==> config.mk <==
export PLATFORM = asap7
export DESIGN_NAME = bmu_frame_ctrl
export DESIGN_NICKNAME = d
export VERILOG_FILES = /design/src/rtl/bmu_frame_ctrl.sv
export SDC_FILE = /design/constraint.sdc
export NUM_CORES = 1
export LEC_CHECK = 0
export BUFFER_PORTS_ARGS = -buffer_cell BUFx4_ASAP7_75t_R
export CORE_ASPECT_RATIO = 2
export CORE_MARGIN = 1
export CORE_UTILIZATION = 50
export CORNER = BC
export CTS_BUF_LIST = BUFx16f_ASAP7_75t_R
export DETAILED_ROUTE_END_ITERATION = 10
export PLACE_DENSITY = 0.76
export SYNTH_ARGS = -nofsm -noshare
export SYNTH_HDL_FRONTEND = slang
export SYNTH_SLANG_ARGS = --single-unit
==> constraint.sdc <==
# times in ps, capacitances in fF
create_clock -name clk_i -period 460 [get_ports clk_i]
set_input_delay 138 -clock clk_i [delete_from_list [all_inputs] [get_ports clk_i]]
set_output_delay 138 -clock clk_i [all_outputs]
set_load 2 [all_outputs]
==> src/rtl/bmu_frame_ctrl.sv <==
// rtl/bmu_frame_ctrl.sv - Viterbi BMU frame sequencer: symbol intake, conditioning, drain, traceback, flush
//
// Purpose:
//   Sits in front of the branch-metric unit. Accepts soft symbol pairs over a
//   valid/ready handshake, saturates them into the 3-bit metric range and issues
//   one bmu_valid_o per accepted pair. Once a frame's symbols have all been
//   accepted, it waits for the BMU/ACS pipeline to drain, starts traceback and
//   then flushes the BMU for the next frame.
//
// Optional feature (macro VITERBI_PUNCT_EN):
//   Adds punct_i, which is latched with start_i. When the latched value is 1,
//   rate-2/3 depuncturing replaces Y with an erasure (255) on every odd symbol.
//
// Ports:
//   clk_i, rst_ni        clock, synchronous active-low reset
//   start_i, frame_len_i frame start request and its length (honoured in IDLE only)
//   punct_i              depuncture enable (VITERBI_PUNCT_EN only)
//   sym_valid_i, sym_x_i, sym_y_i, sym_ready_o   upstream symbol handshake
//   acs_ready_i          downstream ACS can accept a metric set
//   bmu_valid_o, bmu_x_o, bmu_y_o, bmu_flush_o   BMU interface
//   tb_start_o, tb_done_i                         traceback handshake
//   busy_o, done_o, err_o, sym_cnt_o              status

module bmu_frame_ctrl #(
  parameter int LEN_W     = 16,
  parameter int DRAIN_CYC = 2
) (
  input  logic             clk_i,
  input  logic             rst_ni,
  input  logic             start_i,
  input  logic [LEN_W-1:0] frame_len_i,
`ifdef VITERBI_PUNCT_EN
  input  logic             punct_i,
`endif
  input  logic             sym_valid_i,
  input  logic [7:0]       sym_x_i,
  input  logic [7:0]       sym_y_i,
  output logic             sym_ready_o,
  input  logic             acs_ready_i,
  output logic             bmu_valid_o,
  output logic [7:0]       bmu_x_o,
  output logic [7:0]       bmu_y_o,
  output logic             bmu_flush_o,
  output logic             tb_start_o,
  input  logic             tb_done_i,
  output logic             busy_o,
  output logic             done_o,
  output logic             err_o,
  output logic [LEN_W-1:0] sym_cnt_o
);

  localparam int DW = (DRAIN_CYC < 1) ? 1 : $clog2(DRAIN_CYC + 1);

  typedef enum logic [2:0] {
    S_IDLE  = 3'd0,
    S_RUN   = 3'd1,
    S_DRAIN = 3'd2,
    S_TB    = 3'd3,
    S_FLUSH = 3'd4
  } state_t;

  state_t           state_q, state_d;
  logic [LEN_W-1:0] len_q;
  logic [LEN_W-1:0] sym_cnt_q;
  logic [DW-1:0]    drain_cnt_q;
  logic             tb_issued_q;
  logic             bmu_valid_q;
  logic [7:0]       bmu_x_q, bmu_y_q;
  logic             err_q;
  logic             punct_q;

  logic             start_ok;
  logic             start_bad;
  logic             xfer;
  logic             last_xfer;
  logic [7:0]       x_cond, y_cond;

  // Keeps values inside the 3-bit distance range; 255 is the erasure marker
  // and must survive untouched.
  function automatic logic [7:0] condition_sym(input logic [7:0] v);
    if (v == 8'd255) begin
      return v;
    end else if (v > 8'd7) begin
      return 8'd7;
    end else begin
      return v;
    end
  endfunction

  assign start_ok  = (state_q == S_IDLE) && start_i && (frame_len_i != '0);
  assign start_bad = (state_q == S_IDLE) && start_i && (frame_len_i == '0);

  // Ready drops once the count reaches the latched length, so the counter
  // can never wrap even at the maximum frame length.
  assign sym_ready_o = (state_q == S_RUN) && acs_ready_i && (sym_cnt_q < len_q);
  assign xfer        = sym_valid_i && sym_ready_o;
  assign last_xfer   = xfer && ((sym_cnt_q + LEN_W'(1)) == len_q);

  assign x_cond = condition_sym(sym_x_i);
`ifdef VITERBI_PUNCT_EN
  // Odd symbols (counted before this transfer) carry no Y under rate 2/3.
  assign y_cond = (punct_q && sym_cnt_q[0]) ? 8'd255 : condition_sym(sym_y_i);
`else
  assign y_cond = condition_sym(sym_y_i);
`endif

  // Next-state and state-decoded outputs.
  always_comb begin
    state_d     = state_q;
    tb_start_o  = 1'b0;
    bmu_flush_o = 1'b0;
    done_o      = 1'b0;
    busy_o      = (state_q != S_IDLE);
    unique case (state_q)
      S_IDLE: begin
        if (start_ok) begin
          state_d = S_RUN;
        end
      end
      S_RUN: begin
        if (last_xfer) begin
          state_d = S_DRAIN;
        end
      end
      S_DRAIN: begin
        if (drain_cnt_q == DW'(DRAIN_CYC - 1)) begin
          state_d = S_TB;
        end
      end
      S_TB: begin
        tb_start_o = !tb_issued_q;
        // A done seen in the same cycle as the start pulse cannot belong to
        // this frame's traceback, so it is only honoured afterwards.
        if (tb_issued_q && tb_done_i) begin
          state_d = S_FLUSH;
        end
      end
      S_FLUSH: begin
        bmu_flush_o = 1'b1;
        done_o      = 1'b1;
        state_d     = S_IDLE;
      end
      default: begin
        state_d = S_IDLE;
      end
    endcase
  end

  always_ff @(posedge clk_i) begin
    if (!rst_ni) begin
      state_q     <= S_IDLE;
      len_q       <= '0;
      sym_cnt_q   <= '0;
      drain_cnt_q <= '0;
      tb_issued_q <= 1'b0;
      bmu_valid_q <= 1'b0;
      bmu_x_q     <= '0;
      bmu_y_q     <= '0;
      err_q       <= 1'b0;
      punct_q     <= 1'b0;
    end else begin
      state_q     <= state_d;
      bmu_valid_q <= xfer;
      err_q       <= start_bad;

      if (xfer) begin
        bmu_x_q <= x_cond;
        bmu_y_q <= y_cond;
      end

      if (start_ok) begin
        len_q <= frame_len_i;
`ifdef VITERBI_PUNCT_EN
        punct_q <= punct_i;
`else
        punct_q <= 1'b0;
`endif
      end

      if (start_ok || (state_q == S_FLUSH)) begin
        sym_cnt_q <= '0;
      end else if (xfer) begin
        sym_cnt_q <= sym_cnt_q + LEN_W'(1);
      end

      if (state_q == S_DRAIN) begin
        drain_cnt_q <= drain_cnt_q + DW'(1);
      end else begin
        drain_cnt_q <= '0;
      end

      tb_issued_q <= (state_q == S_TB);
    end
  end

  assign bmu_valid_o = bmu_valid_q;
  assign bmu_x_o     = bmu_x_q;
  assign bmu_y_o     = bmu_y_q;
  assign err_o       = err_q;
  assign sym_cnt_o   = sym_cnt_q;

endmodule

==> results of run 1 <==
==> logic make-up after synthesis <==
family	share of synthesized area [%]
simple gates	25.19
compound gates	22.51
buf+inv	9.983
flops	32.16
xor+xnor	9.246
fa+ha+maj	0.9045
==> worst max-delay path: stages, from the launching register on <==
cell      delay [ps]
DFFHQNx1          59
OA211x2           43
OA22x2            20
MAJx2             21
OAI21x1           16
NAND2x1            8
AND2x2            14
BUFx4             19
==> worst min path at each step <==
stage	end	slack (ps)	cells after the start
finish	drain_cnt_q[0]	42	1
global route	drain_cnt_q[0]	43	1
CTS	drain_cnt_q[0]	42	1
detailed placement	drain_cnt_q[0]	41	1
global placement	drain_cnt_q[0]	41	1
floorplan	drain_cnt_q[0]	39	1
==> layout by cell type, fill, tap and decap left out, types with 2 or more instances in the layout <==
| master | count |
|---|---|
| AND2x2 | 11 |
| XOR2x2 | 10 |
| AND5x1 | 3 |
| AO21x1 | 28 |
| MAJx2 | 3 |
| AO22x1 | 4 |
| BUFx3 | 2 |
| AOI211x1 | 3 |
| AOI21x1 | 3 |
| OR3x1 | 13 |
| NAND2x1 | 25 |
| DFFHQNx1 | 48 |
| AO31x2 | 3 |
| OA21x2 | 18 |
| NOR3x1 | 2 |
| OA211x2 | 24 |
| BUFx4 | 76 |
| NOR2x1 | 8 |
| AND3x1 | 21 |
| INVx1 | 52 |
| OR4x1 | 11 |
| OR2x2 | 7 |
| AND4x1 | 9 |
| BUFx16f | 5 |
| XNOR2x2 | 14 |
| AO32x1 | 3 |
==> power by group through the flow <==
| stage | Combinational (W) | Sequential (W) | Clock, W |
|---|---|---|---|
| finish | 0.0000996 | 0.000180 | 0.000161 |
| CTS | 0.0000995 | 0.000180 | 0.000162 |
| detailed placement | 0.0000991 | 0.000184 | 0 |
| global route | 0.000103 | 0.000180 | 0.000167 |
| floorplan | 0.0000764 | 0.000182 | 0 |
| global placement | 0.0000982 | 0.000184 | 0 |
==> per-layer routing <==
layer | GRT usage [%] | vias up | share of wire (%)
M7 | 0 | - | 0
M6 | 0 | 0 | 0
M5 | 4.014 | 0 | 5.3
M4 | 2.714 | 49 | 6.0
M3 | 25.20 | 160 | 60
M2 | 14.17 | 1801 | 28
M1 | - | 1329 | -
==> Yosys cell counts (2+ instances only) <==
cell | count | area [um2]
AND2x2 | 11 | 0.9623
AND3x1 | 21 | 1.837
AND4x1 | 9 | 0.9185
AND5x1 | 3 | 0.3499
AO21x1 | 28 | 2.449
AO22x1 | 4 | 0.5249
AO31x2 | 3 | 0.6998
AO32x1 | 3 | 0.3499
AOI211x1 | 3 | 0.5249
AOI21x1 | 3 | 0.3499
BUFx2 | 24 | 1.750
BUFx6f | 2 | 0.2916
DFFHQNx1 | 48 | 14.00
INVx1 | 50 | 2.187
MAJx2 | 3 | 0.3937
NAND2x1 | 25 | 2.187
NOR2x1 | 8 | 0.6998
NOR3x1 | 2 | 0.3208
OA211x2 | 24 | 2.799
OA21x2 | 18 | 1.837
OR2x2 | 7 | 0.6124
OR3x1 | 13 | 1.137
OR4x1 | 11 | 1.123
XNOR2x2 | 14 | 2.245
XOR2x2 | 10 | 1.604
==> sequential cells by signal, indices dropped and copies added (netlist names) <==
register	flops
len_q	16
err_o	1
state_q	3
bmu_y_o	4
bmu_valid_o	1
bmu_x_o	4
tb_issued_q	1
sym_cnt_o	16
drain_cnt_q	2
==> per-stage QoR <==
stage / total power (W) / area, um2 / utilization, % / cells
after global placement: 0.0002822 / 52.09 / 61.52 / 503
after CTS: 0.0004422 / 53.84 / 63.58 / 511
final: 0.0004405 / 53.84 / 63.58 / 511
after floorplan: 0.0002586 / 43.52 / - / 356
after global routing: 0.0004503 / 53.84 / 63.58 / 511
after detailed placement: 0.0002832 / 52.09 / 61.52 / 503
==> cell type report <==
cell class | count | area share (%)
Sequential cell | 48 | 26.00
Inverter | 50 | 4.062
Multi-Input combinational cell | 231 | 46.76
Timing Repair Buffer | 78 | 14.73
Clock inverter | 3 | 0.2708
Tap cell | 96 | 5.199
Clock buffer | 5 | 2.979
==> impl_metrics.json, run 1 <==
{
  "status": "complete, no violations",
  "pin_count": 77,
  "ys_ff_latch": 48,
  "combPwrFrac_pct": 22.6,
  "hold_violations": 0,
  "post_cts_resize_count": 0,
  "power_density_nw_per_um2": 8182,
  "cts-hold-fix-buffers": 0,
  "wl_m4_um": 60,
  "vdd.ir_drop.worst_v": 0.003734,
  "diodes": 0,
  "p_leak_nw": 36.14,
  "p_switching_w": 0.0001120,
  "cts_max_path_buffers": 2,
  "num_vias": 3339,
  "swShare_pct": 25.41,
  "cts.htree.levels": 2,
  "port_buffers": 76,
  "grt_max_degree": 33,
  "whs_ps": 41.54,
  "cts_tree": "done",
  "syn_to_final_growth_pct": 23.72,
  "vias_per_cell": 6.534,
  "slew_violations": 0,
  "clkPwrFrac_pct": 36.5,
  "ant_nets": 0,
  "dr_wl_m3_um": 609,
  "critPathMaxFanout": 9,
  "rrSetupSlack_ps": 160,
  "crit_start": "sym_cnt_o[0]",
  "synth_cell_types": 34,
  "grt-ovfl-total": 0,
  "post-route-period-util_pct": 80.67,
  "post_drt_wl_per_cell_um": 1.971,
  "clock_sinks": 48,
  "ys_async_sr_fraction_pct": 0,
  "hold_class": "reg2reg",
  "worstPathRequired_ps": 322,
  "fill_cells": 500,
  "drt-total-wl_um": 1007,
  "dieArea_um2": 130.6,
  "worst-setup-path-type": "reg2out",
  "maxSlewHeadroom_pct": 63.05,
  "setup_viol": 0,
  "clock_latency_ps": 33,
  "grt_usage_pct": 9.682,
  "cts-root-buf": "BUFx16f",
  "m2_length_um": 284,
  "worstReg2RegStart": "sym_cnt_o[9]",
  "intPower_w": 0.0003285,
  "hold_start": "drain_cnt_q[0]",
  "timing.fmax_ghz": 2.695,
  "synthesis.nets": 394,
  "nNetsFinal": 452,
  "syn_inst": 356,
  "rsz0062_at_grt": "no",
  "placementRows": 48,
  "worst_pin_slew_ps": 118.2,
  "dr.pass1.iters": 3,
  "fp.dieH_um": 15.19,
  "gp_congestion": 0.5827,
  "cp-start-kind": "register",
  "syn_avg_cell_area_um2": 0.1223,
  "core_um2": 84.68,
  "multi_input_area_um2": 25.18,
  "netlist_area_um2": 43.52,
  "grt_pass1_wl_um": 1599,
  "path_clk_slew_ps": 9,
  "seq_power_share_pct": 40.9,
  "place_ws_ps": 65.73,
  "fp.dieW_um": 8.597,
  "fin_ws_ps": 88.92,
  "crit_path_end_kind": "output pin",
  "drive_above_1_share_pct": 42.89,
  "synth_flop_cell": "DFFHQNx1",
  "dp.final_hpwl_um": 823.9,
  "ff2ff_path_depth": 9,
  "ys_seq_area_share_pct": 32.16,
  "setup_tns_ps": 0,
  "postCtsSetupRepairBufs": 0,
  "route.detailed.drc": 0,
  "yosys_warnings": 1,
  "cts_buffers": 5,
  "crit_path_end": "sym_ready_o",
  "initial_core_util_pct": 51.39,
  "drv_cap": 0,
  "first_iter_violations": 40,
  "seq_area_um2": 14.00,
  "first_global_vias": 3443,
  "worstPathArrival_ps": 233,
  "timing.rr.end": "sym_cnt_o[9]",
  "worst_clock_skew_ps": 2.268,
  "layout_min_cycle_time_ps": 371.1
}
No activity file was read; power rests on OpenSTA's default activity.
==> inputs of run 2 (changes only) <==
Clock period 460 ps to 350 ps, I/O delays scaled along.
==> run 2 against run 1 <==
Net effect: register-to-register slack worse by 100 ps; die area stayed put; wire length is 2.6% lower; via count stayed put; sequential share of layout area is 0.13 points lower; critical path type unchanged; largest power group unchanged.
==> impl_metrics.json, run 2 (synthesis results as in run 1) <==
{
  "status": "complete, no violations",
  "hold_class": "reg2reg",
  "power_w": 0.0005795,
  "post_cts_resize_count": 0,
  "numPlacedInstances": 506,
  "setup_tns_ps": 0,
  "first_iter_violations": 59,
  "dr.pass1.iters": 3,
  "worst-setup-path-type": "reg2out",
  "critical_path.top_delay_family": "simple AND/OR/NAND/NOR gates",
  "final_cell_mix": "BUFx4, INVx1, DFFHQNx1",
  "cp.depth": 8,
  "nNetsFinal": 455,
  "cts_max_path_buffers": 2,
  "cts-hold-fix-buffers": 0,
  "crit_start": "sym_cnt_o[9]",
  "fin_util_pct": 63.89,
  "ant_nets": 0,
  "slew_violations": 0,
  "crit_path_end_kind": "output pin",
  "pin_count": 77,
  "syn_to_final_growth_pct": 24.32,
  "worstPathRequired_ps": 245,
  "max_stage_delay_ps": 57,
  "grt_pass1_wl_um": 1545,
  "seq_area_um2": 14.00,
  "diodes": 0,
  "path_cells": "INVx1, NAND2x1, AND4x1, NAND2x1, INVx1, NAND2x1, AND2x2, BUFx4",
  "final_common_cell": "BUFx4",
  "grt_max_degree": 33,
  "drt-total-wl_um": 981,
  "layout_min_cycle_time_ps": 328.1,
  "fp.dieW_um": 8.597,
  "worstPathArrival_ps": 223,
  "power_density_nw_per_um2": 10710,
  "cts.htree.levels": 2,
  "gp_congestion": 0.5807,
  "final_cells": 514,
  "vias_per_cell": 6.496,
  "crit_path_end": "sym_ready_o",
  "drv_cap": 0,
  "clock_latency_ps": 33,
  "worst_clock_skew_ps": 2.772,
  "worst_pin_slew_ps": 90.49,
  "post-route-period-util_pct": 93.75,
  "hold_violations": 0,
  "placementRows": 48,
  "num_vias": 3339,
  "cts_tree": "done",
  "first_global_vias": 3389,
  "fp.dieH_um": 15.19,
  "cts_buffers": 5,
  "grt-ovfl-total": 0,
  "setup_viol": 0,
  "drive_above_1_share_pct": 43.30,
  "clock_sinks": 48,
  "p_leak_nw": 36.51,
  "slowest_stage": "DFFHQNx1",
  "port_buffers": 76,
  "route.detailed.drc": 0,
  "timing.fmax_ghz": 3.048,
  "dp.final_hpwl_um": 809.3,
  "fill_cells": 485,
  "ff2ff_path_depth": 8,
  "core_um2": 84.68,
  "grt_usage_pct": 9.361,
  "fin_ws_ps": 21.88,
  "maxSlewHeadroom_pct": 71.72,
  "timing.rr.end": "state_q[1]",
  "critPathMaxFanout": 6,
  "postCtsSetupRepairBufs": 0,
  "initial_core_util_pct": 51.39,
  "post_drt_wl_per_cell_um": 1.909,
  "rrSetupSlack_ps": 57,
  "multi_input_area_um2": 25.18,
  "path_common_cell": "NAND2x1",
  "dieArea_um2": 130.6,
  "vdd.ir_drop.worst_v": 0.004324,
  "cts-root-buf": "BUFx16f",
  "critical_path_buf_inv_count": 3,
  "worstReg2RegStart": "sym_cnt_o[1]",
  "rsz0062_at_grt": "no",
  "place_ws_ps": 39.01,
  "path_clk_slew_ps": 10,
  "cp-start-kind": "register"
}
-- run 2: cell types whose count changed in the layout (fill, tap and decap cells not counted) --
cell | previous run | this run
BUFx3 | 2 | 5
-- run 2: per-layer routing --
metal	routed length (um)	up-vias	global-route usage (%)
M7	0	-	0
M6	0	0	0
M5	51	0	3.820
M4	58	51	2.559
M3	586	167	23.97
M2	285	1786	14.28
M1	-	1335	-
-- run 2: report_power, final --
group	internal, W	switching [W]
logic	0.0000755	0.0000561
clock network	0.000132	0.0000788
registers	0.000225	0.0000121
total	0.000432	0.000147
-- run 2: worst min-delay path by stage --
stage	from	end	depth (start not counted)
after floorplan	drain_cnt_q[0]	drain_cnt_q[0]	1
after global placement	drain_cnt_q[0]	drain_cnt_q[0]	1
after detailed placement	drain_cnt_q[0]	drain_cnt_q[0]	1
after CTS	drain_cnt_q[0]	drain_cnt_q[0]	1
after global routing	drain_cnt_q[0]	drain_cnt_q[0]	1
final	drain_cnt_q[0]	drain_cnt_q[0]	1
-- run 2: area by class of cell --
class | count | share of cell area (%)
inverter | 50 | 4.042
timing repair buffer | 81 | 15.14
clock buffer | 5 | 2.964
multi-input combinational | 231 | 46.54
tap | 96 | 5.174
sequential | 48 | 25.87
clock inverter | 3 | 0.2695
-- run 2: per-stage QoR --
step           area [um2]  hold slack [ps]
6_report            54.11            42.03
5_1_grt             54.11            43.23
4_1_cts             54.11            41.76
3_5_place_dp        52.36            41.42
3_3_place_gp        52.36            40.48
2_1_floorplan       43.52            39.35
==> inputs of run 3 (changes only) <==
Settings changed: ABC_AREA set to 1, PLACE_DENSITY 0.76 to 0.74.
==> run 3 against run 2 <==
Net effect: wire length grew 8.2%; first-iteration DRC count grew 25%; via count rose by 11%; clock-buffer cell count is 1 higher; largest cell class unchanged; highest routed layer unchanged.
==> impl_metrics.json, run 3 <==
{
  "power_density_nw_per_um2": 15500,
  "layout_min_cycle_time_ps": 329.5,
  "diodes": 0,
  "netlist_area_um2": 52.71,
  "clock_latency_ps": 33,
  "cts_tree": "done",
  "hold_class": "reg2reg",
  "first_global_vias": 3849,
  "final_cell_area_um2": 63.45,
  "cts_max_path_buffers": 2,
  "holdPathEnd": "drain_cnt_q[0]",
  "final_common_cell": "BUFx4",
  "intPower_w": 0.0006363,
  "critical_path.top_delay_family": "flip-flops",
  "synth_cell_types": 37,
  "maxSlewHeadroom_pct": 70.79,
  "drive_above_1_share_pct": 39.69,
  "post_drt_wl_per_cell_um": 1.725,
  "route.detailed.drc": 0,
  "worst-setup-path-type": "reg2out",
  "dr.pass1.iters": 3,
  "yosysMostFrequentCell": "INVx1",
  "yosysTopAreaCellShare_pct": 26.56,
  "grt_max_degree": 31,
  "cp-start-kind": "register",
  "dieArea_um2": 152.9,
  "synthesis.nets": 486,
  "fp.dieH_um": 16.52,
  "cts-root-buf": "BUFx16f",
  "clkPwrFrac_pct": 24.6,
  "slew_violations": 0,
  "hold_violations": 0,
  "post_cts_resize_count": 0,
  "p_leak_nw": 41.12,
  "p_switching_w": 0.0003475,
  "path_clk_slew_ps": 9,
  "syn_avg_cell_area_um2": 0.1176,
  "final_cell_mix": "BUFx4, INVx1, NAND2x1, NOR2x1, DFFHQNx1",
  "seq_power_share_pct": 30.8,
  "hold_depth": 1,
  "rsz0062_at_grt": "no",
  "ys_seq_area_share_pct": 26.56,
  "final_cells": 615,
  "grt-ovfl-total": 0,
  "setup_tns_ps": 0,
  "dp.final_hpwl_um": 896.1,
  "ys_ff_latch": 48,
  "port_buffers": 76,
  "ff2ff_path_depth": 9,
  "num_vias": 3693,
  "drt-total-wl_um": 1061,
  "setup_viol": 0,
  "fin_util_pct": 61.74,
  "critPathMaxFanout": 6,
  "combPwrFrac_pct": 44.6,
  "ys_async_sr_fraction_pct": 0,
  "initial_core_util_pct": 51.28,
  "synth_common_cells": "INVx1, NAND2x1, NOR2x1",
  "vias_per_cell": 6.005,
  "postCtsSetupRepairBufs": 0,
  "synth.largest_area_cell": "DFFHQNx1",
  "worst_pin_slew_ps": 93.48,
  "ant_nets": 0,
  "worstReg2RegStart": "sym_cnt_o[12]",
  "timing.fmax_ghz": 3.035,
  "worstPathArrival_ps": 225,
  "gp_congestion": 0.5589,
  "first_iter_violations": 74,
  "max_stage_delay_ps": 61,
  "rrSetupSlack_ps": 70,
  "cts.htree.levels": 2,
  "critical_path_buf_inv_count": 1,
  "grt_pass1_wl_um": 1712,
  "hold_start": "drain_cnt_q[0]",
  "timing.rr.end": "sym_cnt_o[11]",
  "yosys_warnings": 1,
  "path_cells": "XNOR2x1, NAND2x1, NOR2x1, NAND2x1, AOI21x1, NOR2x1, BUFx4",
  "swShare_pct": 35.32,
  "nNetsFinal": 546,
  "cts-hold-fix-buffers": 0,
  "drv_cap": 0,
  "vdd.ir_drop.worst_v": 0.005460,
  "fill_cells": 586,
  "worst_clock_skew_ps": 2.608,
  "post-route-period-util_pct": 94.14,
  "status": "complete, no violations",
  "slowest_stage": "DFFHQNx1",
  "syn_inst": 448,
  "grt_usage_pct": 8.818,
  "post_dp_cell_area_um2": 61.43,
  "cts_buffers": 5,
  "synth_flop_cell": "DFFHQNx1",
  "fp.dieW_um": 9.259,
  "numPlacedInstances": 607,
  "placementRows": 53,
  "clock_sinks": 48,
  "synth_area_leaders": "DFFHQNx1, OA21x2, NAND2x1",
  "pin_count": 77,
  "core_um2": 102.8,
  "syn_to_final_growth_pct": 20.39,
  "crit_path_end_kind": "output pin",
  "worstPathRequired_ps": 245
}
-- run 3: cell types whose count changed after synthesis, sizes merged, moves of 17 or more --
cell,delta
NOR2,+47
NAND2,+28
OA21,+27
INV,+23
AO21,-20
OA211,-17
-- run 3: worst max-delay path by stage --
stage,from,endpoint,cells past startpoint
after global placement,acs_ready_i,sym_ready_o,8
after CTS,sym_cnt_o[12],sym_ready_o,7
after global routing,sym_cnt_o[12],sym_ready_o,7
after floorplan,frame_len_i[14],sym_cnt_o[7],9
final,sym_cnt_o[12],sym_ready_o,7
after detailed placement,acs_ready_i,sym_ready_o,8
-- run 3: per-layer routing --
metal	share of wire, %	global-route usage [%]	vias up	routed length (um)
M6	0	0	0	0
M1	-	-	1535	-
M3	58	21.94	150	619
M7	0	0	-	0
M5	5.1	3.331	0	54
M4	5.7	2.493	46	61
M2	31	14.44	1962	324
-- run 3: cells by family (layout without fill, tap and decap cells) --
kind of cell / Yosys count / in the layout / share of synthesized area [%]
AND/OR/NAND/NOR: 171 / 171 / 32.34
buffers and inverters: 101 / 162 / 11.12
AO/OA/AOI/OAI: 94 / 94 / 19.83
flip-flops: 48 / 48 / 26.56
XOR/XNOR: 29 / 29 / 8.907
adder cells (fa/ha/maj): 5 / 5 / 1.245
-- run 3: final cells by class --
cell class | count | area, um2 | share of cell area (%)
clock buffer | 6 | 1.925 | 3.033
clock inverter | 2 | 0.1021 | 0.1608
inverter | 73 | 3.295 | 5.193
multi-input combinational | 299 | 32.85 | 51.77
sequential | 48 | 14.00 | 22.06
tap | 106 | 3.091 | 4.871
timing repair buffer | 81 | 8.194 | 12.91
-- run 3: power by group through the flow --
stage,sequential (W),clock (W),combinational [W]
global route,0.000305,0.000250,0.000459
detailed placement,0.000309,0,0.000440
floorplan,0.000300,0,0.000382
global placement,0.000308,0,0.000435
CTS,0.000303,0.000243,0.000442
finish,0.000303,0.000242,0.000439
-- run 3: stage by stage --
step                      hold WS (ps)  setup slack, ps  power [W]
after floorplan                  37.83            63.41  0.0006827
after global placement           38.46            40.96  0.0007433
after detailed placement         38.53            39.80  0.0007490
after CTS                        38.78            18.27  0.0009881
after global routing             40.49            11.13   0.001013
final                            38.76            20.49  0.0009838
-- run 3: worst reg2reg max path: stages (launching register included) --
cell,delay [ps]
DFFHQNx1,63
XNOR2x1,37
NAND2x1,12
NOR2x1,13
INVx1,12
OAI21x1,19
NOR3x1,48
AND2x2,38
XOR2x2,21
NOR2x1,7
